Note: the PDK is modified. The flow below ran on ASAP7 with modified .lib files, in which the cells' delays, pin capacitances and power were randomly rescaled. The results are therefore not those of the original ASAP7. The other PDK files (.lef, .gds, wire RC) are unchanged.

### src/rtl/vx_fpu_req_sched_pkg.sv
// Shared types and sizing helpers for the FPU request scheduler.
package vx_fpu_req_sched_pkg;

   localparam int DEF_NUM_REQS   = 4;
   localparam int DEF_DATAW      = 128;
   localparam int DEF_QUEUE_SIZE = 8;

   typedef enum logic [0:0] {
      LOCK_UNLOCKED = 1'b0,
      LOCK_LOCKED   = 1'b1
   } lock_state_e;

   function automatic int idx_width(input int n);
      if (n > 1) begin
         return $clog2(n);
      end else begin
         return 1;
      end
   endfunction

   function automatic int cnt_width(input int q);
      return $clog2(q + 1);
   endfunction

endpackage

### src/rtl/vx_fpu_req_sched_if.sv
// Requester, FPU issue and FPU retire signals of the scheduler, bundled.
interface vx_fpu_req_sched_if #(
   parameter int NUM_REQS   = 4,
   parameter int DATAW      = 128,
   parameter int QUEUE_SIZE = 8
);
   import vx_fpu_req_sched_pkg::*;

   localparam int IDXW = idx_width(NUM_REQS);
   localparam int CNTW = cnt_width(QUEUE_SIZE);

   logic [NUM_REQS-1:0]            req_valid;
   logic [NUM_REQS-1:0][DATAW-1:0] req_data;
   logic [NUM_REQS-1:0]            req_sop;
   logic [NUM_REQS-1:0]            req_eop;
   logic [NUM_REQS-1:0]            req_ready;

   logic                           out_valid;
   logic [DATAW-1:0]               out_data;
   logic [IDXW-1:0]                out_idx;
   logic                           out_eop;
   logic                           out_ready;

   logic                           rsp_done;
   logic [IDXW-1:0]                rsp_idx;

   logic [CNTW-1:0]                inflight;
   logic [NUM_REQS-1:0]            req_idle;

   modport master (
      output req_valid, req_data, req_sop, req_eop, out_ready, rsp_done, rsp_idx,
      input  req_ready, out_valid, out_data, out_idx, out_eop, inflight, req_idle
   );

   modport slave (
      input  req_valid, req_data, req_sop, req_eop, out_ready, rsp_done, rsp_idx,
      output req_ready, out_valid, out_data, out_idx, out_eop, inflight, req_idle
   );

endinterface

### src/rtl/vx_fpu_req_sched_arb.sv
// Round-robin winner select with a lock input that pins the grant to one owner.
module vx_fpu_req_sched_arb
   import vx_fpu_req_sched_pkg::*;
#(
   parameter int NUM_REQS = 4,
   parameter int IDXW     = idx_width(NUM_REQS)
) (
   input  logic                clk,
   input  logic                reset,
   input  logic [NUM_REQS-1:0] i_valid,
   input  logic                i_lock,
   input  logic [IDXW-1:0]     i_owner,
   input  logic                i_advance,
   output logic                o_valid,
   output logic [IDXW-1:0]     o_winner
);

   logic [IDXW-1:0] r_ptr;
   logic            w_valid;
   logic [IDXW-1:0] w_winner;

   function automatic logic [IDXW-1:0] wrap_idx(input logic [IDXW-1:0] base, input int k);
      int s;
      s = int'(base) + k;
      if (s >= NUM_REQS) begin
         s = s - NUM_REQS;
      end else begin
         s = s;
      end
      return s[IDXW-1:0];
   endfunction

   // Winner select: the owner while locked, else first valid requester at or after r_ptr
   always_comb begin
      w_valid  = 1'b0;
      w_winner = {IDXW{1'b0}};
      if (i_lock) begin
         w_valid  = i_valid[i_owner];
         w_winner = i_owner;
      end else begin
         // Scan downwards so the nearest requester to r_ptr is assigned last
         for (int k = NUM_REQS - 1; k >= 0; k--) begin
            if (i_valid[wrap_idx(r_ptr, k)]) begin
               w_valid  = 1'b1;
               w_winner = wrap_idx(r_ptr, k);
            end else begin
               w_valid  = w_valid;
            end
         end
      end
   end

   // Priority pointer moves past the winner only when a packet stream completes
   always_ff @(posedge clk) begin
      if (reset) begin
         r_ptr <= {IDXW{1'b0}};
      end else if (i_advance) begin
         r_ptr <= wrap_idx(w_winner, 1);
      end
   end

   assign o_valid  = w_valid;
   assign o_winner = w_winner;

endmodule

### src/rtl/vx_fpu_req_sched_chk.sv
// Simulation-only protocol checks on the scheduler's retire and issue sides.
module vx_fpu_req_sched_chk (
   input logic clk,
   input logic reset,
   input logic i_rsp_done,
   input logic i_rsp_zero,
   input logic i_fire,
   input logic i_sop,
   input logic i_unlocked
);

   // A retire for a requester with nothing in flight is illegal
   a_rsp_underflow: assert property (@(posedge clk) disable iff (reset)
      !(i_rsp_done && i_rsp_zero));

   // A new packet stream must begin with its start-of-packet marker
   a_sop_on_start: assert property (@(posedge clk) disable iff (reset)
      (i_fire && i_unlocked) |-> i_sop);

endmodule

### src/rtl/vx_fpu_req_sched.sv
// Shares one FPU issue port among NUM_REQS requesters, with packet locking,
// a one-deep output register and in-flight credit tracking.
module vx_fpu_req_sched
   import vx_fpu_req_sched_pkg::*;
#(
   parameter int NUM_REQS   = DEF_NUM_REQS,
   parameter int DATAW      = DEF_DATAW,
   parameter int QUEUE_SIZE = DEF_QUEUE_SIZE
) (
   input logic               clk,
   input logic               reset,
   vx_fpu_req_sched_if.slave io_bus
);

   localparam int IDXW = idx_width(NUM_REQS);
   localparam int CNTW = cnt_width(QUEUE_SIZE);

   logic                          w_arb_valid;
   logic [IDXW-1:0]               w_winner;
   logic                          w_space;
   logic                          w_out_free;
   logic                          w_fire;
   logic                          w_fire_eop;
   logic                          w_advance;
   logic [NUM_REQS-1:0]           w_ready;
   logic [NUM_REQS-1:0]           w_idle;
   logic [NUM_REQS-1:0]           w_inc;
   logic [NUM_REQS-1:0]           w_dec;
   logic                          w_rsp_zero;

   lock_state_e                   r_lock;
   lock_state_e                   w_lock_next;
   logic [IDXW-1:0]               r_owner;
   logic [IDXW-1:0]               w_owner_next;

   logic                          r_out_valid;
   logic [DATAW-1:0]              r_out_data;
   logic [IDXW-1:0]               r_out_idx;
   logic                          r_out_eop;

   logic [CNTW-1:0]               r_inflight;
   logic [CNTW-1:0]               w_inflight_next;
   logic [NUM_REQS-1:0][CNTW-1:0] r_cnt;
   logic [NUM_REQS-1:0][CNTW-1:0] w_cnt_next;

   vx_fpu_req_sched_arb #(
      .NUM_REQS (NUM_REQS),
      .IDXW     (IDXW)
   ) u_arb (
      .clk       (clk),
      .reset     (reset),
      .i_valid   (io_bus.req_valid),
      .i_lock    (r_lock == LOCK_LOCKED),
      .i_owner   (r_owner),
      .i_advance (w_advance),
      .o_valid   (w_arb_valid),
      .o_winner  (w_winner)
   );

   // Fire decision; credit uses only the registered count so a same-cycle retire cannot unblock
   always_comb begin
      w_space    = (r_inflight < CNTW'(QUEUE_SIZE));
      w_out_free = !r_out_valid || io_bus.out_ready;
      w_fire     = !reset && w_arb_valid && w_out_free && w_space;
      w_fire_eop = io_bus.req_eop[w_winner];
      w_advance  = w_fire && w_fire_eop;
      w_ready    = {NUM_REQS{1'b0}};
      if (w_fire) begin
         w_ready[w_winner] = 1'b1;
      end else begin
         w_ready = {NUM_REQS{1'b0}};
      end
   end

   // Lock next-state: a non-final packet claims the port until that requester's eop
   always_comb begin
      w_lock_next  = r_lock;
      w_owner_next = r_owner;
      case (r_lock)
         LOCK_UNLOCKED: begin
            if (w_fire && !w_fire_eop) begin
               w_lock_next  = LOCK_LOCKED;
               w_owner_next = w_winner;
            end else begin
               w_lock_next  = LOCK_UNLOCKED;
            end
         end
         LOCK_LOCKED: begin
            if (w_fire && w_fire_eop) begin
               w_lock_next = LOCK_UNLOCKED;
            end else begin
               w_lock_next = LOCK_LOCKED;
            end
         end
         default: begin
            w_lock_next = LOCK_UNLOCKED;
         end
      endcase
   end

   // Lock state register
   always_ff @(posedge clk) begin
      if (reset) begin
         r_lock  <= LOCK_UNLOCKED;
         r_owner <= {IDXW{1'b0}};
      end else begin
         r_lock  <= w_lock_next;
         r_owner <= w_owner_next;
      end
   end

   // Output register: loads on fire, holds until the FPU accepts it
   always_ff @(posedge clk) begin
      if (reset) begin
         r_out_valid <= 1'b0;
         r_out_data  <= {DATAW{1'b0}};
         r_out_idx   <= {IDXW{1'b0}};
         r_out_eop   <= 1'b0;
      end else if (w_fire) begin
         r_out_valid <= 1'b1;
         r_out_data  <= io_bus.req_data[w_winner];
         r_out_idx   <= w_winner;
         r_out_eop   <= w_fire_eop;
      end else if (io_bus.out_ready) begin
         r_out_valid <= 1'b0;
      end
   end

   // Credit counters: issue adds, retire subtracts, both together cancel, floor at zero
   always_comb begin
      w_inflight_next = r_inflight;
      if (w_fire && !io_bus.rsp_done) begin
         w_inflight_next = r_inflight + 1'b1;
      end else if (!w_fire && io_bus.rsp_done && (r_inflight != {CNTW{1'b0}})) begin
         w_inflight_next = r_inflight - 1'b1;
      end else begin
         w_inflight_next = r_inflight;
      end

      w_inc      = {NUM_REQS{1'b0}};
      w_dec      = {NUM_REQS{1'b0}};
      w_cnt_next = r_cnt;
      for (int i = 0; i < NUM_REQS; i++) begin
         w_inc[i] = w_fire && (w_winner == IDXW'(i));
         w_dec[i] = io_bus.rsp_done && (io_bus.rsp_idx == IDXW'(i));
         if (w_inc[i] && !w_dec[i]) begin
            w_cnt_next[i] = r_cnt[i] + 1'b1;
         end else if (!w_inc[i] && w_dec[i] && (r_cnt[i] != {CNTW{1'b0}})) begin
            w_cnt_next[i] = r_cnt[i] - 1'b1;
         end else begin
            w_cnt_next[i] = r_cnt[i];
         end
      end
   end

   // Credit counter registers
   always_ff @(posedge clk) begin
      if (reset) begin
         r_inflight <= {CNTW{1'b0}};
         r_cnt      <= {(NUM_REQS * CNTW){1'b0}};
      end else begin
         r_inflight <= w_inflight_next;
         r_cnt      <= w_cnt_next;
      end
   end

   // Idle flags and retire-underflow detect from registered counts
   always_comb begin
      w_idle = {NUM_REQS{1'b0}};
      for (int i = 0; i < NUM_REQS; i++) begin
         w_idle[i] = (r_cnt[i] == {CNTW{1'b0}});
      end
      w_rsp_zero = (r_cnt[io_bus.rsp_idx] == {CNTW{1'b0}});
   end

   vx_fpu_req_sched_chk u_chk (
      .clk        (clk),
      .reset      (reset),
      .i_rsp_done (io_bus.rsp_done),
      .i_rsp_zero (w_rsp_zero),
      .i_fire     (w_fire),
      .i_sop      (io_bus.req_sop[w_winner]),
      .i_unlocked (r_lock == LOCK_UNLOCKED)
   );

   assign io_bus.req_ready = w_ready;
   assign io_bus.out_valid = r_out_valid;
   assign io_bus.out_data  = r_out_data;
   assign io_bus.out_idx   = r_out_idx;
   assign io_bus.out_eop   = r_out_eop;
   assign io_bus.inflight  = r_inflight;
   assign io_bus.req_idle  = w_idle;

endmodule

### src/flat_wrapper.sv
// flat-port wrapper written by rule: the top's interface ports become plain ports
module vx_fpu_req_sched_flat import vx_fpu_req_sched_pkg::*;
#(
   parameter int NUM_REQS   = DEF_NUM_REQS,
   parameter int DATAW      = DEF_DATAW,
   parameter int QUEUE_SIZE = DEF_QUEUE_SIZE
)
  (clk, reset, io_bus_req_valid, io_bus_req_data, io_bus_req_sop, io_bus_req_eop, io_bus_out_ready, io_bus_rsp_done, io_bus_rsp_idx, io_bus_req_ready, io_bus_out_valid, io_bus_out_data, io_bus_out_idx, io_bus_out_eop, io_bus_inflight, io_bus_req_idle);
  vx_fpu_req_sched_if #(.NUM_REQS(NUM_REQS), .DATAW(DATAW), .QUEUE_SIZE(QUEUE_SIZE)) io_bus_i ();
  input logic clk;
  input logic reset;
  input wire logic [$bits(io_bus_i.req_valid)-1:0] io_bus_req_valid;
  input wire logic [$bits(io_bus_i.req_data)-1:0] io_bus_req_data;
  input wire logic [$bits(io_bus_i.req_sop)-1:0] io_bus_req_sop;
  input wire logic [$bits(io_bus_i.req_eop)-1:0] io_bus_req_eop;
  input wire logic [$bits(io_bus_i.out_ready)-1:0] io_bus_out_ready;
  input wire logic [$bits(io_bus_i.rsp_done)-1:0] io_bus_rsp_done;
  input wire logic [$bits(io_bus_i.rsp_idx)-1:0] io_bus_rsp_idx;
  output wire logic [$bits(io_bus_i.req_ready)-1:0] io_bus_req_ready;
  output wire logic [$bits(io_bus_i.out_valid)-1:0] io_bus_out_valid;
  output wire logic [$bits(io_bus_i.out_data)-1:0] io_bus_out_data;
  output wire logic [$bits(io_bus_i.out_idx)-1:0] io_bus_out_idx;
  output wire logic [$bits(io_bus_i.out_eop)-1:0] io_bus_out_eop;
  output wire logic [$bits(io_bus_i.inflight)-1:0] io_bus_inflight;
  output wire logic [$bits(io_bus_i.req_idle)-1:0] io_bus_req_idle;
  assign io_bus_i.req_valid = io_bus_req_valid;
  assign io_bus_i.req_data = io_bus_req_data;
  assign io_bus_i.req_sop = io_bus_req_sop;
  assign io_bus_i.req_eop = io_bus_req_eop;
  assign io_bus_i.out_ready = io_bus_out_ready;
  assign io_bus_i.rsp_done = io_bus_rsp_done;
  assign io_bus_i.rsp_idx = io_bus_rsp_idx;
  assign io_bus_req_ready = io_bus_i.req_ready;
  assign io_bus_out_valid = io_bus_i.out_valid;
  assign io_bus_out_data = io_bus_i.out_data;
  assign io_bus_out_idx = io_bus_i.out_idx;
  assign io_bus_out_eop = io_bus_i.out_eop;
  assign io_bus_inflight = io_bus_i.inflight;
  assign io_bus_req_idle = io_bus_i.req_idle;
  vx_fpu_req_sched #(.NUM_REQS(NUM_REQS), .DATAW(DATAW), .QUEUE_SIZE(QUEUE_SIZE)) u_core (.clk(clk), .reset(reset), .io_bus(io_bus_i));
endmodule
### config.mk
export PLATFORM = asap7
export DESIGN_NAME = vx_fpu_req_sched_flat
export DESIGN_NICKNAME = d
export VERILOG_FILES = /design/src/rtl/vx_fpu_req_sched_pkg.sv /design/src/rtl/vx_fpu_req_sched_if.sv /design/src/rtl/vx_fpu_req_sched_arb.sv /design/src/rtl/vx_fpu_req_sched_chk.sv /design/src/rtl/vx_fpu_req_sched.sv /design/src/flat_wrapper.sv
export SDC_FILE = /design/constraint.sdc
export NUM_CORES = 1
export LEC_CHECK = 0
export ABC_CLOCK_PERIOD_IN_PS = 640
export BUFFER_PORTS_ARGS = -buffer_cell BUFx4_ASAP7_75t_R
export CAP_MARGIN = 10
export CORE_AREA = 1 1 22 22.2
export CORNER = TC
export CTS_BUF_LIST = BUFx16f_ASAP7_75t_R
export CTS_CLUSTER_DIAMETER = 50
export DETAILED_ROUTE_END_ITERATION = 16
export DIE_AREA = 0 0 23 23.2
export GPL_TIMING_DRIVEN = 1
export PLACE_DENSITY_LB_ADDON = 0.1
export SLEW_MARGIN = 20
export SYNTH_ARGS = -nofsm -noshare
export SYNTH_HDL_FRONTEND = slang
export SYNTH_SLANG_ARGS = --single-unit
export TC_NLDM_LIB_FILES = /design/modified/asap7sc7p5t_AO_RVT_TT_nldm_211120.lib /design/modified/asap7sc7p5t_INVBUF_RVT_TT_nldm_220122.lib /design/modified/asap7sc7p5t_OA_RVT_TT_nldm_211120.lib /design/modified/asap7sc7p5t_SIMPLE_RVT_TT_nldm_211120.lib /design/modified/asap7sc7p5t_SEQ_RVT_TT_nldm_220123.lib
### constraint.sdc
# times in ps, capacitances in fF
create_clock -name clk -period 640 [get_ports clk]
set_input_delay 128 -clock clk [delete_from_list [all_inputs] [get_ports clk]]
set_output_delay 128 -clock clk [all_outputs]
set_load 1 [all_outputs]
### asap7_excerpts/config.mk
# Excerpt of asap7/config.mk
# A value set with ?= is a default, which the design's own settings replace.
export DONT_USE_CELLS          = *x1p*_ASAP7* *xp*_ASAP7*
export DONT_USE_CELLS          += SDF* ICG*
export IO_PLACER_H             ?= M4
export IO_PLACER_V             ?= M5
export MIN_ROUTING_LAYER       ?= M2
export MIN_CLK_ROUTING_LAYER   ?= M4
export MAX_ROUTING_LAYER       ?= M7
### asap7_excerpts/tech.lef
# Excerpt of asap7/lef/asap7_tech_1x_201209.lef
LAYER M2
  TYPE ROUTING ;
  DIRECTION HORIZONTAL ;
  WIDTH 0.018 ;
  PITCH 0.045 0.036 ;
END M2
LAYER M3
  TYPE ROUTING ;
  DIRECTION VERTICAL ;
  PITCH 0.036 ;
  WIDTH 0.018 ;
END M3
LAYER M4
  TYPE ROUTING ;
  DIRECTION HORIZONTAL ;
  PITCH 0.048 ;
  WIDTH 0.024 ;
END M4
LAYER M5
  TYPE ROUTING ;
  DIRECTION VERTICAL ;
  PITCH 0.048 ;
  WIDTH 0.024 ;
END M5
LAYER M6
  TYPE ROUTING ;
  DIRECTION HORIZONTAL ;
  PITCH 0.064 ;
  WIDTH 0.032 ;
END M6
LAYER M7
  TYPE ROUTING ;
  DIRECTION VERTICAL ;
  PITCH 0.064 ;
  WIDTH 0.032 ;
  TYPE ROUTING ;
  DIRECTION VERTICAL ;
END M7
# Excerpt of asap7/lef/asap7sc7p5t_28_R_1x_220121a.lef
SITE asap7sc7p5t
  CLASS CORE ;
  SIZE 0.054 BY 0.270 ;
END asap7sc7p5t
### asap7_excerpts/setRC.tcl
# Excerpt of asap7/setRC.tcl
# Resistance in kohm and capacitance in fF, per um of wire. Final timing uses extracted values instead.
set_layer_rc -layer M2 -resistance 4.62311E-02 -capacitance 1.84542E-01
set_layer_rc -layer M3 -resistance 3.63251E-02 -capacitance 1.53955E-01
set_layer_rc -layer M4 -resistance 2.03083E-02 -capacitance 1.89434E-01
set_layer_rc -layer M5 -resistance 1.93005E-02 -capacitance 1.71593E-01
set_layer_rc -layer M6 -resistance 1.18619E-02 -capacitance 1.76146E-01
set_layer_rc -layer M7 -resistance 1.25311E-02 -capacitance 1.47030E-01
set_wire_rc -signal -resistance 3.23151E-02 -capacitance 1.73323E-01
set_wire_rc -clock -resistance 5.13971E-02 -capacitance 1.44549E-01
### asap7_excerpts/modified/cells.lib
/* modified .lib (not the original values) */
/* An excerpt, not the whole library; the values are the modified ones that the flow read. Cells:
   for some kinds of gate, the type with the most instances after synthesis (run 1). It also covers
   part of the worst setup path after synthesis (run 1). Some of that path's arcs have their delay
   table, with only the index points near the path's slews and loads. The other tables are samples,
   cut to their first index points. Units and nominal conditions, the same in each file, are given
   once. Everything else is left out. */
/* /design/modified/asap7sc7p5t_AO_RVT_TT_nldm_211120.lib (modified) */
library (asap7sc7p5t_AO_RVT_TT_nldm_211120) {
  delay_model : table_lookup;
  capacitive_load_unit (1,ff);
  leakage_power_unit : "1pW";
  time_unit : "1ps";
  voltage_unit : "1V";
  nom_voltage : 0.7;
  lu_table_template (delay_template_7x7_x1) {
    variable_1 : input_net_transition;
    variable_2 : total_output_net_capacitance;
  }
  power_lut_template (power_template_7x7_x1) {
    variable_1 : input_transition_time;
    variable_2 : total_output_net_capacitance;
  }
  cell (AO21x1_ASAP7_75t_R) {
    area : 0.08748;
    leakage_power () {
      value : 105.56;
    }
    pin (Y) {
      direction : output;
      function : "(A1 * A2) + (B)";
      timing () {
        related_pin : "A1";
        timing_sense : positive_unate;
        timing_type : combinational;
        cell_rise (delay_template_7x7_x1) {
          index_1 ("5, 10");
          index_2 ("0.72, 1.44");
          values ( \
            "14.8091, 17.7157", \
            "15.7931, 18.6983" \
          );
        }
      }
      internal_power () {
        related_pin : "B";
        when : "(!A1 * !A2)";
        rise_power (power_template_7x7_x1) {
          index_1 ("5, 10, 20");
          index_2 ("0.72, 1.44");
          values ( \
            "0.0646861, 0.0672806", \
            "0.0620237, 0.0644717", \
            "0.059415, 0.0614782" \
          );
        }
      }
    }
    pin (A1) {
      direction : input;
      capacitance : 0.622748;
      rise_capacitance : 0.622748;
      fall_capacitance : 0.613176;
    }
    pin (A2) {
      direction : input;
      capacitance : 0.638422;
      rise_capacitance : 0.638422;
      fall_capacitance : 0.637963;
    }
    pin (B) {
      direction : input;
      capacitance : 0.639225;
      rise_capacitance : 0.632251;
      fall_capacitance : 0.639225;
    }
  }
}
/* /design/modified/asap7sc7p5t_INVBUF_RVT_TT_nldm_220122.lib (modified) */
library (asap7sc7p5t_INVBUF_RVT_TT_nldm_211120) {
  lu_table_template (delay_template_7x7_x1) {
    variable_1 : input_net_transition;
    variable_2 : total_output_net_capacitance;
  }
  cell (BUFx2_ASAP7_75t_R) {
    area : 0.0729;
    leakage_power () {
      value : 84.5841;
    }
    pin (Y) {
      direction : output;
      function : "A";
      timing () {
        related_pin : "A";
        timing_sense : positive_unate;
        timing_type : combinational;
        cell_rise (delay_template_7x7_x1) {
          index_1 ("10, 20, 40");
          index_2 ("2.88, 5.76");
          values ( \
            "20.4454, 26.1104", \
            "23.4738, 29.0123", \
            "28.5568, 34.1531" \
          );
        }
      }
    }
    pin (A) {
      direction : input;
      capacitance : 0.528936;
      rise_capacitance : 0.528936;
      fall_capacitance : 0.528888;
    }
  }
  cell (INVx1_ASAP7_75t_R) {
    area : 0.04374;
    leakage_power () {
      value : 21.4867;
    }
    pin (Y) {
      direction : output;
      function : "!A";
      timing () {
        related_pin : "A";
        timing_sense : negative_unate;
        timing_type : combinational;
        cell_fall (delay_template_7x7_x1) {
          index_1 ("20, 40, 80");
          index_2 ("0.72, 1.44");
          values ( \
            "12.9358, 17.1191", \
            "16.9843, 22.8129", \
            "22.2176, 30.3589" \
          );
        }
      }
    }
    pin (A) {
      direction : input;
      capacitance : 0.564134;
      rise_capacitance : 0.564134;
      fall_capacitance : 0.563879;
    }
  }
}
/* /design/modified/asap7sc7p5t_OA_RVT_TT_nldm_211120.lib (modified) */
library (asap7sc7p5t_OA_RVT_TT_nldm_211120) {
  lu_table_template (delay_template_7x7_x1) {
    variable_1 : input_net_transition;
    variable_2 : total_output_net_capacitance;
  }
  power_lut_template (power_template_7x7_x1) {
    variable_1 : input_transition_time;
    variable_2 : total_output_net_capacitance;
  }
  cell (OA211x2_ASAP7_75t_R) {
    area : 0.11664;
    leakage_power () {
      value : 123.588;
    }
    pin (Y) {
      direction : output;
      function : "(A1 * B * C) + (A2 * B * C)";
      timing () {
        related_pin : "A1";
        timing_sense : positive_unate;
        timing_type : combinational;
        cell_rise (delay_template_7x7_x1) {
          index_1 ("5, 10, 20");
          index_2 ("1.44, 2.88, 5.76");
          values ( \
            "27.3517, 31.7045, 38.9721", \
            "28.8166, 33.175, 40.4339", \
            "32.0346, 36.3771, 43.6147" \
          );
        }
      }
      internal_power () {
        related_pin : "C";
        when : "(!A1 * A2 * B)";
        rise_power (power_template_7x7_x1) {
          index_1 ("5, 10");
          index_2 ("1.44, 2.88");
          values ( \
            "0.102173, 0.105529", \
            "0.101102, 0.104534" \
          );
        }
      }
    }
    pin (A1) {
      direction : input;
      capacitance : 0.453926;
      rise_capacitance : 0.449304;
      fall_capacitance : 0.453926;
    }
    pin (A2) {
      direction : input;
      capacitance : 0.480724;
      rise_capacitance : 0.480485;
      fall_capacitance : 0.480724;
    }
    pin (B) {
      direction : input;
      capacitance : 0.366245;
      rise_capacitance : 0.366245;
      fall_capacitance : 0.360421;
    }
    pin (C) {
      direction : input;
      capacitance : 0.376142;
      rise_capacitance : 0.376142;
      fall_capacitance : 0.368146;
    }
  }
}
/* /design/modified/asap7sc7p5t_SIMPLE_RVT_TT_nldm_211120.lib (modified) */
library (asap7sc7p5t_SIMPLE_RVT_TT_nldm_211120) {
  lu_table_template (delay_template_7x7_x1) {
    variable_1 : input_net_transition;
    variable_2 : total_output_net_capacitance;
  }
  cell (AND2x2_ASAP7_75t_R) {
    area : 0.08748;
    pin (Y) {
      direction : output;
      function : "(A * B)";
      timing () {
        related_pin : "A";
        timing_sense : positive_unate;
        timing_type : combinational;
        cell_fall (delay_template_7x7_x1) {
          index_1 ("10, 20, 40");
          index_2 ("2.88, 5.76");
          values ( \
            "23.9556, 28.9874", \
            "27.3902, 32.4562", \
            "33.8512, 38.967" \
          );
        }
      }
    }
    pin (A) {
      direction : input;
      capacitance : 0.575158;
      rise_capacitance : 0.575158;
      fall_capacitance : 0.559423;
    }
    pin (B) {
      direction : input;
      capacitance : 0.626323;
      rise_capacitance : 0.62597;
      fall_capacitance : 0.626323;
    }
  }
  cell (AND3x1_ASAP7_75t_R) {
    area : 0.08748;
    leakage_power () {
      value : 87.6612;
    }
    pin (Y) {
      direction : output;
      function : "(A * B * C)";
      timing () {
        related_pin : "C";
        timing_sense : positive_unate;
        timing_type : combinational;
        cell_fall (delay_template_7x7_x1) {
          index_1 ("5, 10, 20");
          index_2 ("1.44, 2.88");
          values ( \
            "17.2058, 21.9227", \
            "18.9612, 23.6917", \
            "22.2487, 26.9903" \
          );
        }
      }
    }
    pin (A) {
      direction : input;
      capacitance : 0.701808;
      rise_capacitance : 0.701031;
      fall_capacitance : 0.701808;
    }
    pin (B) {
      direction : input;
      capacitance : 0.658088;
      rise_capacitance : 0.658088;
      fall_capacitance : 0.64391;
    }
    pin (C) {
      direction : input;
      capacitance : 0.657225;
      rise_capacitance : 0.657225;
      fall_capacitance : 0.64174;
    }
  }
  cell (FAx1_ASAP7_75t_R) {
    area : 0.20412;
    leakage_power () {
      value : 133.679;
    }
    pin (CON) {
      direction : output;
      function : "(!A * !B) + (!A * !CI) + (!B * !CI)";
      timing () {
        related_pin : "A";
        timing_sense : negative_unate;
        timing_type : combinational;
        cell_rise (delay_template_7x7_x1) {
          index_1 ("5, 10");
          index_2 ("0.72, 1.44");
          values ( \
            "25.841, 33.4213", \
            "27.9934, 35.6461" \
          );
        }
      }
    }
    pin (SN) {
      direction : output;
      function : "(A * B * !CI) + (A * !B * CI) + (!A * B * CI) + (!A * !B * !CI)";
    }
    pin (A) {
      direction : input;
      capacitance : 1.84523;
      rise_capacitance : 1.84152;
      fall_capacitance : 1.84523;
    }
    pin (B) {
      direction : input;
      capacitance : 2.01668;
      rise_capacitance : 2.01582;
      fall_capacitance : 2.01668;
    }
    pin (CI) {
      direction : input;
      capacitance : 1.5094;
      rise_capacitance : 1.50722;
      fall_capacitance : 1.5094;
    }
  }
  cell (NAND2x1_ASAP7_75t_R) {
    area : 0.08748;
    leakage_power () {
      value : 43.793;
    }
    pin (Y) {
      direction : output;
      function : "(!A) + (!B)";
    }
    pin (A) {
      direction : input;
      capacitance : 0.81195;
      rise_capacitance : 0.81195;
      fall_capacitance : 0.782256;
    }
    pin (B) {
      direction : input;
      capacitance : 0.812071;
      rise_capacitance : 0.810851;
      fall_capacitance : 0.812071;
    }
  }
  cell (NAND2x2_ASAP7_75t_R) {
    area : 0.1458;
    pin (Y) {
      direction : output;
      function : "(!A) + (!B)";
      timing () {
        related_pin : "A";
        timing_sense : negative_unate;
        timing_type : combinational;
        cell_rise (delay_template_7x7_x1) {
          index_1 ("5, 10, 20");
          index_2 ("2.88, 5.76");
          values ( \
            "11.3425, 16.2006", \
            "12.7468, 17.7565", \
            "15.8865, 20.8555" \
          );
        }
      }
    }
    pin (A) {
      direction : input;
      capacitance : 1.57608;
      rise_capacitance : 1.57608;
      fall_capacitance : 1.51498;
    }
    pin (B) {
      direction : input;
      capacitance : 1.67241;
      rise_capacitance : 1.67127;
      fall_capacitance : 1.67241;
    }
  }
  cell (NOR2x1_ASAP7_75t_R) {
    area : 0.08748;
    leakage_power () {
      value : 47.5964;
    }
    pin (Y) {
      direction : output;
      function : "(!A * !B)";
      timing () {
        related_pin : "A";
        timing_sense : negative_unate;
        timing_type : combinational;
        cell_rise (delay_template_7x7_x1) {
          index_1 ("5, 10");
          index_2 ("0.72, 1.44, 2.88");
          values ( \
            "8.54645, 11.13, 16.2197", \
            "9.93105, 12.535, 17.6512" \
          );
        }
      }
    }
    pin (A) {
      direction : input;
      capacitance : 0.961306;
      rise_capacitance : 0.925193;
      fall_capacitance : 0.961306;
    }
    pin (B) {
      direction : input;
      capacitance : 0.976493;
      rise_capacitance : 0.976493;
      fall_capacitance : 0.974122;
    }
  }
  cell (OR3x1_ASAP7_75t_R) {
    area : 0.08748;
    leakage_power () {
      value : 44.4539;
    }
    pin (Y) {
      direction : output;
      function : "(A) + (B) + (C)";
      timing () {
        related_pin : "C";
        timing_sense : positive_unate;
        timing_type : combinational;
        cell_fall (delay_template_7x7_x1) {
          index_1 ("5, 10, 20");
          index_2 ("0.72, 1.44, 2.88");
          values ( \
            "26.8422, 30.2743, 35.9782", \
            "27.911, 31.364, 37.0762", \
            "29.916, 33.3641, 39.0527" \
          );
        }
      }
    }
    pin (A) {
      direction : input;
      capacitance : 0.65066;
      rise_capacitance : 0.65066;
      fall_capacitance : 0.648353;
    }
    pin (B) {
      direction : input;
      capacitance : 0.608368;
      rise_capacitance : 0.595917;
      fall_capacitance : 0.608368;
    }
    pin (C) {
      direction : input;
      capacitance : 0.608683;
      rise_capacitance : 0.59507;
      fall_capacitance : 0.608683;
    }
  }
  cell (OR4x1_ASAP7_75t_R) {
    area : 0.10206;
    pin (Y) {
      direction : output;
      function : "(A) + (B) + (C) + (D)";
      timing () {
        related_pin : "D";
        timing_sense : positive_unate;
        timing_type : combinational;
        cell_fall (delay_template_7x7_x1) {
          index_1 ("10, 20, 40");
          index_2 ("1.44, 2.88, 5.76, 11.52");
          values ( \
            "40.0731, 46.4071, 57.0173, 75.935", \
            "41.883, 48.2163, 58.8198, 77.7408", \
            "45.1473, 51.4485, 62.0487, 80.965" \
          );
        }
      }
    }
    pin (A) {
      direction : input;
      capacitance : 0.655793;
      rise_capacitance : 0.655793;
      fall_capacitance : 0.651748;
    }
    pin (B) {
      direction : input;
      capacitance : 0.60704;
      rise_capacitance : 0.595181;
      fall_capacitance : 0.60704;
    }
    pin (C) {
      direction : input;
      capacitance : 0.602555;
      rise_capacitance : 0.590732;
      fall_capacitance : 0.602555;
    }
    pin (D) {
      direction : input;
      capacitance : 0.623955;
      rise_capacitance : 0.610271;
      fall_capacitance : 0.623955;
    }
  }
  cell (XNOR2x2_ASAP7_75t_R) {
    area : 0.16038;
    leakage_power () {
      value : 170.307;
    }
    pin (Y) {
      direction : output;
      function : "(A * B) + (!A * !B)";
      timing () {
        related_pin : "A";
        timing_sense : positive_unate;
        timing_type : combinational;
        when : "B";
        cell_rise (delay_template_7x7_x1) {
          index_1 ("5, 10");
          index_2 ("1.44, 2.88, 5.76");
          values ( \
            "18.0987, 21.1532, 26.3985", \
            "19.053, 22.107, 27.3535" \
          );
        }
      }
    }
    pin (A) {
      direction : input;
      capacitance : 1.12828;
      rise_capacitance : 1.12334;
      fall_capacitance : 1.12828;
    }
    pin (B) {
      direction : input;
      capacitance : 1.0908;
      rise_capacitance : 1.0908;
      fall_capacitance : 0.969493;
    }
  }
}
/* /design/modified/asap7sc7p5t_SEQ_RVT_TT_nldm_220123.lib (modified) */
library (asap7sc7p5t_SEQ_RVT_TT_nldm_220123) {
  lu_table_template (delay_template_7x7) {
    variable_1 : input_net_transition;
    variable_2 : total_output_net_capacitance;
  }
  power_lut_template (passive_power_template_7x1) {
    variable_1 : input_transition_time;
  }
  cell (DFFHQNx1_ASAP7_75t_R) {
    area : 0.2916;
    leakage_power () {
      value : 124.058;
    }
    pin (QN) {
      direction : output;
      function : "IQN";
      timing () {
        related_pin : "CLK";
        timing_sense : non_unate;
        timing_type : rising_edge;
        cell_rise (delay_template_7x7) {
          index_1 ("5, 10");
          index_2 ("0.72, 1.44");
          values ( \
            "45.9479, 50.7233", \
            "47.6391, 52.4199" \
          );
        }
      }
    }
    pin (CLK) {
      direction : input;
      capacitance : 0.484231;
      rise_capacitance : 0.483956;
      fall_capacitance : 0.484231;
      internal_power () {
        when : "(!D * !QN)";
        fall_power (passive_power_template_7x1) {
          index_1 ("5, 10");
          values ( \
            "0.327087, 0.325131" \
          );
        }
      }
    }
    pin (D) {
      direction : input;
      capacitance : 0.569998;
      rise_capacitance : 0.569998;
      fall_capacitance : 0.56682;
    }
    ff (IQN,IQNN) {
      clocked_on : "CLK";
      next_state : "!D";
    }
  }
}
Results with the modified .lib:
# Yosys cells after proc, flatten, opt, wreduce, memory -nomap -nowiden
# Index checks and enable logic that the tools add are counted.
[totals]
regBits = 157
latch_bits = 0
ram_bits = 0
rom_bits = 0
out_inout_bits = 144
wordCells = 163
mem_count = 0
[classes]
n_addsub = 19
multipliers = 0
n_div = 0
n_lt_le_gt_ge = 13
eq_ne = 6
shift = 0
muxes = 51
n_bitwise = 1
reduce_logical = 61
[op_table]
columns = ["cell", "count"]
rows = [
  ["$bmux W128 S2", 1],
  ["$mux W128", 1],
  ["$mux W4", 11],
  ["$logic_and A1 B1 Y1", 29],
  ["$mux W2", 14],
  ["$add A4 B1 Y4 const B", 5],
  ["$reduce_bool A4 Y1", 5],
  ["$sub A4 B1 Y4 const B", 5],
  ["$lt A2 B3 Y1 const B", 6],
  ["$logic_not A4 Y1", 4],
  ["$mux W1", 16],
  ["$logic_not A1 Y1", 13],
  ["$bmux W1 S2", 6],
  ["$ge A3 B3 Y1 const B", 4],
  ["$reduce_bool A2 Y1", 6],
  ["$sub A2 B1 Y2 const B", 5],
  ["$eq A2 B2 Y1 const B", 4],
  ["$add A2 B1 Y3 const B", 2],
  ["$add A2 B2 Y3 const B", 2],
  ["$eq A2 B1 Y1 const B", 2],
  ["$logic_not A2 Y1", 2],
  ["$lt A4 B4 Y1 const B", 1],
  ["$ge A2 B3 Y1 const B", 1],
  ["$demux W1 S2", 1],
  ["other kinds (5)", 5],
]

# Depth between registers and ports, before layout
# Gate-level depths: netlist (run 1).
[logic_depth]
ltp_word = 20
mapped_depth = 14
ltp_nobuf = 11

# Modules after synthesis
# Synthesis (run 1) repeated with hierarchy kept, for this count alone.
[unflattened]
hier_cells = 1804
area_unflattened_um2 = 186.609
[by_module_without_submodules]
columns = ["module", "instances", "cells_per_inst", "area_each_um2", "seq_area_each_um2"]
rows = [
  ["vx_fpu_req_sched", 1, 1763, 182.031, 45.198],
  ["vx_fpu_req_sched_arb", 1, 41, 4.578, 0.583],
]

# Least setup slack after synthesis (run 1)
# Ideal clock, no wire load.
[synth_path]
kind = "input to output"
startpoint = "in io_bus_req_valid[0]"
endpoint = "out io_bus_req_ready[0]"
arrival_ps = 344.5
setup_slack_ps = 167.5
stages = 8
cell_sequence = "AND3x1 OR3x1 OR4x1 AND2x2 NAND2x2 BUFx2 BUFx2 INVx1"
[synth_between]
elab_chain_cells = 12
elab_cells_between_ends = 29
cone_classes = "order compare: 2; mux: 23; reduce/logical: 4"
[synth_lines]
columns = ["item", "line", "source"]
rows = [
  ["start, declared", "flat_wrapper.sv:12", "input wire logic [$bits(io_bus_i.req_valid)-1:0] io_bus_req_valid;"],
  ["$bmux W1 S2", "vx_fpu_req_sched_arb.sv:43", "if (i_valid[wrap_idx(r_ptr, k)]) begin"],
  ["$mux W1 (not written as such)", "vx_fpu_req_sched_arb.sv:43", ""],
  ["$mux W2 (4 in a row)", "vx_fpu_req_sched_arb.sv:43", ""],
  ["$mux W2", "vx_fpu_req_sched_arb.sv:37", "if (i_lock) begin"],
  ["$lt A2 B3 Y1 (not written as such) / $ge A2 B1 Y1 (equally long branches)", "vx_fpu_req_sched.sv:69", "w_ready[w_winner] = 1'b1;"],
  ["$logic_and A1 B1 Y1 (not written as such)", "vx_fpu_req_sched.sv:69", ""],
  ["$mux W1 (not written as such)", "vx_fpu_req_sched.sv:69", ""],
  ["$demux W1 S2", "vx_fpu_req_sched.sv:69", ""],
  ["$mux W4 (*)", "vx_fpu_req_sched.sv:68", "if (w_fire) begin"],
  ["end, declared", "flat_wrapper.sv:19", "output wire logic [$bits(io_bus_i.req_ready)-1:0] io_bus_req_ready;"],
]
# Mark *: on every way between the ends. The rest lies on a longest branch, timed or not. The select of a mux whose other input is x is not followed.

# Worst setup path after layout (run 1)
[layout_path]
startpoint = "in reset"
endpoint = "out io_bus_req_ready[1]"
[layout_between]
elab_chain_cells = 5
[layout_lines]
columns = ["item", "line", "source"]
rows = [
  ["start, declared", "flat_wrapper.sv:11", "input logic reset;"],
  ["$logic_not A1 Y1", "vx_fpu_req_sched.sv:64", "w_fire = !reset && w_arb_valid && w_out_free && w_space;"],
  ["$logic_and A1 B1 Y1 (3 in a row)", "vx_fpu_req_sched.sv:64", ""],
  ["$mux W4", "vx_fpu_req_sched.sv:68", ""],
]
# Every way passes these cells.

# The excerpt's cells in the synthesized netlist (run 1)
[synth_cell_usage]
columns = ["lib_cell", "count", "area_um2"]
rows = [
  ["BUFx2", 168, 12.247],
  ["INVx1", 163, 7.130],
  ["DFFHQNx1", 157, 45.781],
  ["AO21x1", 146, 12.772],
  ["AND3x1", 144, 12.597],
  ["OA211x2", 139, 16.213],
  ["AND2x2", 18, 1.575],
  ["OR3x1", 18, 1.575],
  ["NAND2x1", 15, 1.312],
  ["NOR2x1", 10, 0.875],
  ["OR4x1", 8, 0.816],
  ["FAx1", 6, 1.225],
  ["XNOR2x2", 2, 0.321],
  ["NAND2x2", 2, 0.292],
  ["types not in the excerpt (26)", 419, 49.208],
  ["all cells", 1415, 163.938],
]

# Slew, load and delay along the worst setup path after synthesis (run 1)
# Ideal clock, no wire load.
[synth_launch]
kind = "input to output"
input_arrival_ps = 128.0
[synth_path_arcs]
columns = ["lib_cell", "pins", "edges", "input_transition_ps", "fanout", "load_cap_fF", "cell_delay_ps", "out_arrival_ps"]
rows = [
  ["AND3x1", "C -> Y", "fall -> fall", 0.0, 2, 1.79, 16.6, 144.6],
  ["OR3x1", "C -> Y", "fall -> fall", 15.1, 1, 0.62, 28.5, 173.1],
  ["OR4x1", "D -> Y", "fall -> fall", 10.9, 4, 3.61, 49.3, 222.3],
  ["AND2x2", "A -> Y", "fall -> fall", 32.1, 5, 4.31, 33.8, 256.2],
  ["NAND2x2", "A -> Y", "fall -> rise", 18.8, 5, 3.31, 16.2, 272.4],
  ["BUFx2", "A -> Y", "rise -> rise", 19.4, 10, 5.21, 27.8, 300.2],
  ["BUFx2", "A -> Y", "rise -> rise", 24.5, 10, 5.07, 28.8, 329.0],
  ["INVx1", "A -> Y", "rise -> fall", 24.1, 1, 1.00, 15.5, 344.5],
]
[synth_path_end]
arrival_ps = 344.5
required_time_ps = 512.0
setup_slack_ps = 167.5

Results with the modified .lib:
==> results of run 1 <==
## final timing paths
check	from	end	slack [ps]	cells past startpoint
worst max-delay path	reset	io_bus_req_ready[1]	129	8
worst max register to register	u_core.r_lock	u_core.io_bus.out_data[74]	156	10
worst min register to register	u_core.io_bus.out_eop	u_core.io_bus.out_eop	65	2
worst min-delay path	u_core.io_bus.out_eop	u_core.io_bus.out_eop	65	2
## cell type report
| class | instances | area share [%] |
|---|---|---|
| Inverter | 167 | 3.29 |
| Tap cell | 156 | 2.01 |
| Timing Repair Buffer | 686 | 31.6 |
| Clock buffer | 18 | 2.56 |
| Sequential cell | 157 | 20.3 |
| Clock inverter | 14 | 0.375 |
| Multi-Input combinational cell | 834 | 39.9 |
## tightest hold or removal path, stage by stage (launching register included)
cell	delay [ps]
DFFHQNx1	52
AO21x1	17
AOI21x1	8
## logic make-up (layout without fill, tap and decap cells)
logic type | after synthesis | in the layout
flops | 157 | 157
fa+ha+maj | 6 | 6
buf+inv | 424 | 885
simple gates | 238 | 238
xor+xnor | 2 | 2
compound gates | 588 | 588
## power by group through the flow
stage	logic, W	clock network (W)	registers [W]
4_1_cts	0.000741	0.000237	0.000295
3_5_place_dp	0.000736	0	0.000300
3_3_place_gp	0.000734	0	0.000299
5_1_grt	0.000784	0.000246	0.000299
6_report	0.000740	0.000233	0.000295
2_1_floorplan	0.000582	0	0.000294
## per-layer routing
layer  up-vias  track usage [%]  share of wire, %
M7           -                0             0.016
M4         413             10.4                16
M2        7890             25.9                33
M5           4             8.36                10
M6           2                0                 0
M3        1202             23.8                41
M1        5804                -                 -
## layout by cell type, fill, tap and decap left out, drive strengths merged, types with 2 or more instances in the layout
cell | Yosys | routed
OAI21 | 11 | 11
FA | 6 | 6
AOI21 | 10 | 10
OR4 | 8 | 8
AND3 | 144 | 144
AO221 | 5 | 5
OA22 | 128 | 128
AND4 | 10 | 10
OR2 | 5 | 5
OR3 | 19 | 19
NOR2 | 10 | 10
XNOR2 | 2 | 2
NAND2 | 17 | 17
INV | 167 | 181
AOI211 | 3 | 3
AO21 | 146 | 146
AOI22 | 3 | 3
OA21 | 136 | 136
DFFHQN | 157 | 157
AND2 | 20 | 20
NOR3 | 3 | 3
BUF | 257 | 704
OA211 | 139 | 139
AO22 | 3 | 3
## through the flow
stage               setup WS, ps  hold WS, ps  utilization (%)
floorplan                    167         60.4                -
CTS                          121         65.3             50.9
global route                 118         67.8             51.2
global placement             109         62.5             49.4
finish                       129         65.0             51.2
detailed placement           105         63.3             49.4
## sequential cells by signal, summed over array words and instances, names as in the netlist
register                 count
u_core.io_bus.out_data     128
u_core.r_cnt                16
u_core.io_bus.inflight       4
u_core.io_bus.out_idx        2
u_core.r_owner               2
u_core.u_arb.r_ptr           2
u_core.io_bus.out_eop        1
u_core.io_bus.out_valid      1
u_core.r_lock                1
==> reports/qor.yml, run 1 <==
outcome:
  status: "finished, final reports clean"
critical_path:
  crit_top_cell: "BUFx4"
  required_ps: 512
  critPathLaunchType: "input port"
  path_cells: "BUFx4 -> INVx4 -> OA211x2 -> AND2x4 -> NAND2x1 -> OR2x6 -> INVx1 -> BUFx4"
  path_delay_family: "buffers and inverters"
  endpoint_kind: "output port"
  crit_type: "in2out"
  path_max_fanout: 62
  cp.arrival_ps: 383
  cpPeakStageDelay_ps: 47
  crit_path_top_delay_cell: "OR2x6"
  crit_buf_inv: 4
synthesis:
  synth.yosys.seq_area_share_pct: 27.9
  synthFlopType: "DFFHQNx1"
  yosysWarnings: 1
  synth_top_area_share_pct: 27.9
  synth_most_common_cell: "BUFx2"
  synth_compound_area_share_pct: 40.7
  syn_nets: 1951
  ys_top_cells_by_count: "BUFx2, INVx1, DFFHQNx1, AO21x1, AND3x1"
  synth_xor_area_share_pct: 0.196
  yosys.area.top_type: "DFFHQNx1"
  synth-simple-area-share_pct: 13.3
  syn_avg_cell_area_um2: 0.116
  syn_inst: 1415
  synth_comb_area_leader: "compound AO/OA/AOI/OAI gates"
  ys_types: 40
  synth_area_leaders: "DFFHQNx1, OA22x2, OA211x2"
  async_flop_share_pct: 0
  synth-adder-area-share_pct: 0.747
  synth_seq_cells: 157
  netlist_area_um2: 164
clock_network:
  clock_latency_ps: 57
  path_clk_slew_ps: 11
  cts_made_buffers: 17
  cts_resized: 0
  postCtsHoldBufs: 0
  postCtsSetupRepairBufs: 0
  cts_max_level: 4
  cts.sinks: 157
  cts_tree: "done"
  cts_root_buf: "BUFx16f"
  clk_path_buf_depth: 2
layout:
  seq_area_um2: 45.8
  fillers: 2441
  multi_input_area_um2: 90.1
  layout.cells.non_filler: 2032
  nNetsFinal: 2399
  drive_gt1_share_pct: 61.7
  diodes: 0
  syn2layout_area_growth_pct: 37.7
  fin_area_um2: 226
die:
  core-area_um2: 441
  initial_core_util_pct: 37.2
  rows: 78
  ioPinCount: 674
  dieArea_um2: 534
  die_w_um: 23
  die_y_um: 23.2
routing:
  via_per_inst: 7.54
  firstDrtPassIters: 4
  dr_wl_m4_um: 1010
  drc: 0
  drtIter0Drc: 238
  drtAntennaViolNets: 0
  route.vias.total: 15315
  wl_per_cell_um: 3.08
  wl_m3_um: 2530
  finalWirelength_um: 6250
  wirelength_m2_um: 2070
timing:
  timing.final.crit_share_pct: 79.8
  worstMarginPinSlew_ps: 261
  relSlewSlack_pct: 18.3
  setup_viol: 0
  fmax_ghz: 1.96
  fin_tns_setup_ps: 0
  drv_slew: 0
  grt_setup_unrepaired: "no"
  fin_crit_ps: 511
  skew_ps: 6.52
  hold_viol: 0
place:
  io_buffers: 669
  numPlacedInstances: 1997
  dpl_cell_area_um2: 218
  dp_hpwl_um: 4650
  gp_congestion: 0.590
power_and_ir_drop:
  intPower_w: 0.000678
  p_leak_nw: 150
  switching_share_pct: 46.5
  p_per_area_nw_per_um2: 5620
  p_seq_share_pct: 23.3
  finalPower_w: 0.00127
  p_comb_share_pct: 58.4
  vdd.ir_drop.worst_v: 0.00238
  p_clk_share_pct: 18.4
  p_switching_w: 0.000590
hold_path:
  hold_path_class: "reg2reg"
grt:
  grt_max_degree: 151
  grt_pass1_wl_um: 8890
  track_usage_pct: 13.7
  grt_pass1_vias: 14477
  overflow: 0
job:
  drv_cap: 0
(Power assumes the default switching activity.)
==> inputs of run 2 (changes only) <==
--- a/config.mk
+++ b/config.mk
@@ -5,7 +5,7 @@
 export SDC_FILE = /design/constraint.sdc
 export NUM_CORES = 1
 export LEC_CHECK = 0
-export ABC_CLOCK_PERIOD_IN_PS = 640
+export ABC_CLOCK_PERIOD_IN_PS = 500
 export BUFFER_PORTS_ARGS = -buffer_cell BUFx4_ASAP7_75t_R
 export CAP_MARGIN = 10
 export CORE_AREA = 1 1 22 22.2
==> constraint.sdc (replaced) <==
# times in ps, capacitances in fF
create_clock -name clk -period 500 [get_ports clk]
set_input_delay 100 -clock clk [delete_from_list [all_inputs] [get_ports clk]]
set_output_delay 100 -clock clk [all_outputs]
set_load 1 [all_outputs]
Results with the modified .lib:
==> reports/qor.yml, run 2 (synthesis gave the netlist of run 1 again) <==
die:
  ioPinCount: 674
  dieArea_um2: 534
  die_w_um: 23
  core-area_um2: 441
  rows: 78
  initial_core_util_pct: 37.2
  die_y_um: 23.2
power_and_ir_drop:
  vdd.ir_drop.worst_v: 0.00313
  p_seq_share_pct: 23.0
  intPower_w: 0.000875
  p_leak_nw: 151
  p_per_area_nw_per_um2: 7240
  p_switching_w: 0.000767
  p_comb_share_pct: 57.9
  switching_share_pct: 46.7
  p_clk_share_pct: 19.1
  finalPower_w: 0.00164
timing:
  drv_slew: 0
  fmax_ghz: 2.15
  relSlewSlack_pct: 27.4
  skew_ps: 6.58
  setup_viol: 0
  fin_crit_ps: 465
  fin_tns_setup_ps: 0
  timing.final.crit_share_pct: 93.0
  grt_setup_unrepaired: "no"
  hold_viol: 0
  worstMarginPinSlew_ps: 232
clock_network:
  postCtsHoldBufs: 0
  clock_latency_ps: 57
  cts_made_buffers: 17
  cts_root_buf: "BUFx16f"
  path_clk_slew_ps: 11
  cts_tree: "done"
  clk_path_buf_depth: 2
  cts_resized: 0
  cts_max_level: 4
  cts.sinks: 157
  postCtsSetupRepairBufs: 0
outcome:
  status: "finished, final reports clean"
critical_path:
  path_max_fanout: 20
  reg2reg_to: "u_core.r_lock"
  worst-r2r-cell-count: 8
  critPathLaunchType: "flip-flop"
  required_ps: 400
  crit_path_top_delay_cell: "DFFHQNx1"
  crit_top_cell: "AND2x2"
  r2r_start: "u_core.u_arb.r_ptr[1]"
  reg2reg_slack_ps: 39
  cp.arrival_ps: 365
  path_cells: "AND2x2 -> OR3x1 -> OR4x1 -> AND2x2 -> NAND2x2 -> INVx1 -> BUFx4"
  cpPeakStageDelay_ps: 65
  endpoint_kind: "output port"
  crit_type: "reg2out"
grt:
  track_usage_pct: 13.7
  grt_max_degree: 151
  grt_pass1_vias: 14693
  overflow: 0
  grt_pass1_wl_um: 8930
routing:
  finalWirelength_um: 6230
  drc: 0
  wl_per_cell_um: 3.06
  via_per_inst: 7.55
  firstDrtPassIters: 4
  drtAntennaViolNets: 0
  drtIter0Drc: 256
  route.vias.total: 15391
layout:
  multi_input_area_um2: 90.1
  largest_reg_flops: 128
  fillers: 2361
  diodes: 0
  nNetsFinal: 2405
  layout_commonest_cell: "BUFx4"
  seq_area_um2: 45.8
  layout.cells.non_filler: 2038
  final_cell_mix: "BUFx4, INVx1, DFFHQNx1, AO21x1, AND3x1"
  drive_gt1_share_pct: 61.9
  syn2layout_area_growth_pct: 38.3
place:
  numPlacedInstances: 2004
  gp_congestion: 0.582
  dp_hpwl_um: 4700
  io_buffers: 669
hold_path:
  hold_path_class: "reg2reg"
  whs_path_depth: 2
  hold_start: "u_core.io_bus.out_eop"
  hold_path_end: "u_core.io_bus.out_eop"
job:
  drv_cap: 0
[run 2: cell types whose count changed in the layout (fill, tap and decap cells not counted)]
cell,before,now
INVx5,0,1
BUFx6f,8,13
INVx4,3,7
INVx1,167,165
BUFx24,3,2
BUFx16f,18,19
INVx3,4,3
BUFx3,6,8
INVx2,7,4
[run 2: stage by stage]
stage | worst slack [ps] | utilization (%) | area, um2 | hold WS (ps)
2_1_floorplan | 70.0 | - | 164 | 60.4
3_3_place_gp | 28.9 | 49.6 | 219 | 65.8
4_1_cts | 29.5 | 51.2 | 226 | 65.8
5_1_grt | 16.0 | 51.4 | 227 | 67.3
6_report | 35.0 | 51.4 | 227 | 66.2
3_5_place_dp | 30.5 | 49.6 | 219 | 64.7
[run 2: power groups by stage]
stage,combinational [W],sequential (W),clock [W]
final,0.000950,0.000378,0.000314
after CTS,0.000953,0.000378,0.000320
after global routing,0.00101,0.000383,0.000333
after floorplan,0.000744,0.000376,0
after detailed placement,0.000947,0.000384,0
after global placement,0.000947,0.000383,0
[run 2: cell type report]
| class | count | share of cell area (%) |
|---|---|---|
| clock buffers | 19 | 2.69 |
| clock inverters | 13 | 0.425 |
| repair buffers | 692 | 31.7 |
| multi-input cells | 834 | 39.8 |
| inverters | 167 | 3.27 |
| well taps | 156 | 2.01 |
| flip-flops and latches | 157 | 20.2 |
[run 2: worst max-delay path by stage]
stage / startpoint / to / slack [ps] / cells past startpoint
2_1_floorplan: io_bus_req_valid[1] / u_core.r_cnt[13] / 70 / 12
3_3_place_gp: io_bus_req_valid[1] / u_core.r_cnt[10] / 29 / 11
3_5_place_dp: io_bus_req_valid[1] / u_core.r_cnt[10] / 30 / 11
4_1_cts: u_core.u_arb.r_ptr[1] / io_bus_req_ready[0] / 30 / 7
5_1_grt: u_core.u_arb.r_ptr[1] / io_bus_req_ready[0] / 16 / 7
6_report: u_core.u_arb.r_ptr[1] / io_bus_req_ready[0] / 35 / 7
[run 2: critical path: cells and delay by family, from the launching register on]
family                 cells  cell delay, ps
buffers and inverters      2              50
AND/OR/NAND/NOR            5             190
flip-flops                 1              65
[run 2: routing by layer]
layer	track usage (%)	wire (um)	part of all wire, %
M2	26.6	2050	33
M3	23.6	2520	40
M4	9.93	1020	16
M5	8.49	644	10
M6	0	0	0
M7	0	0	0
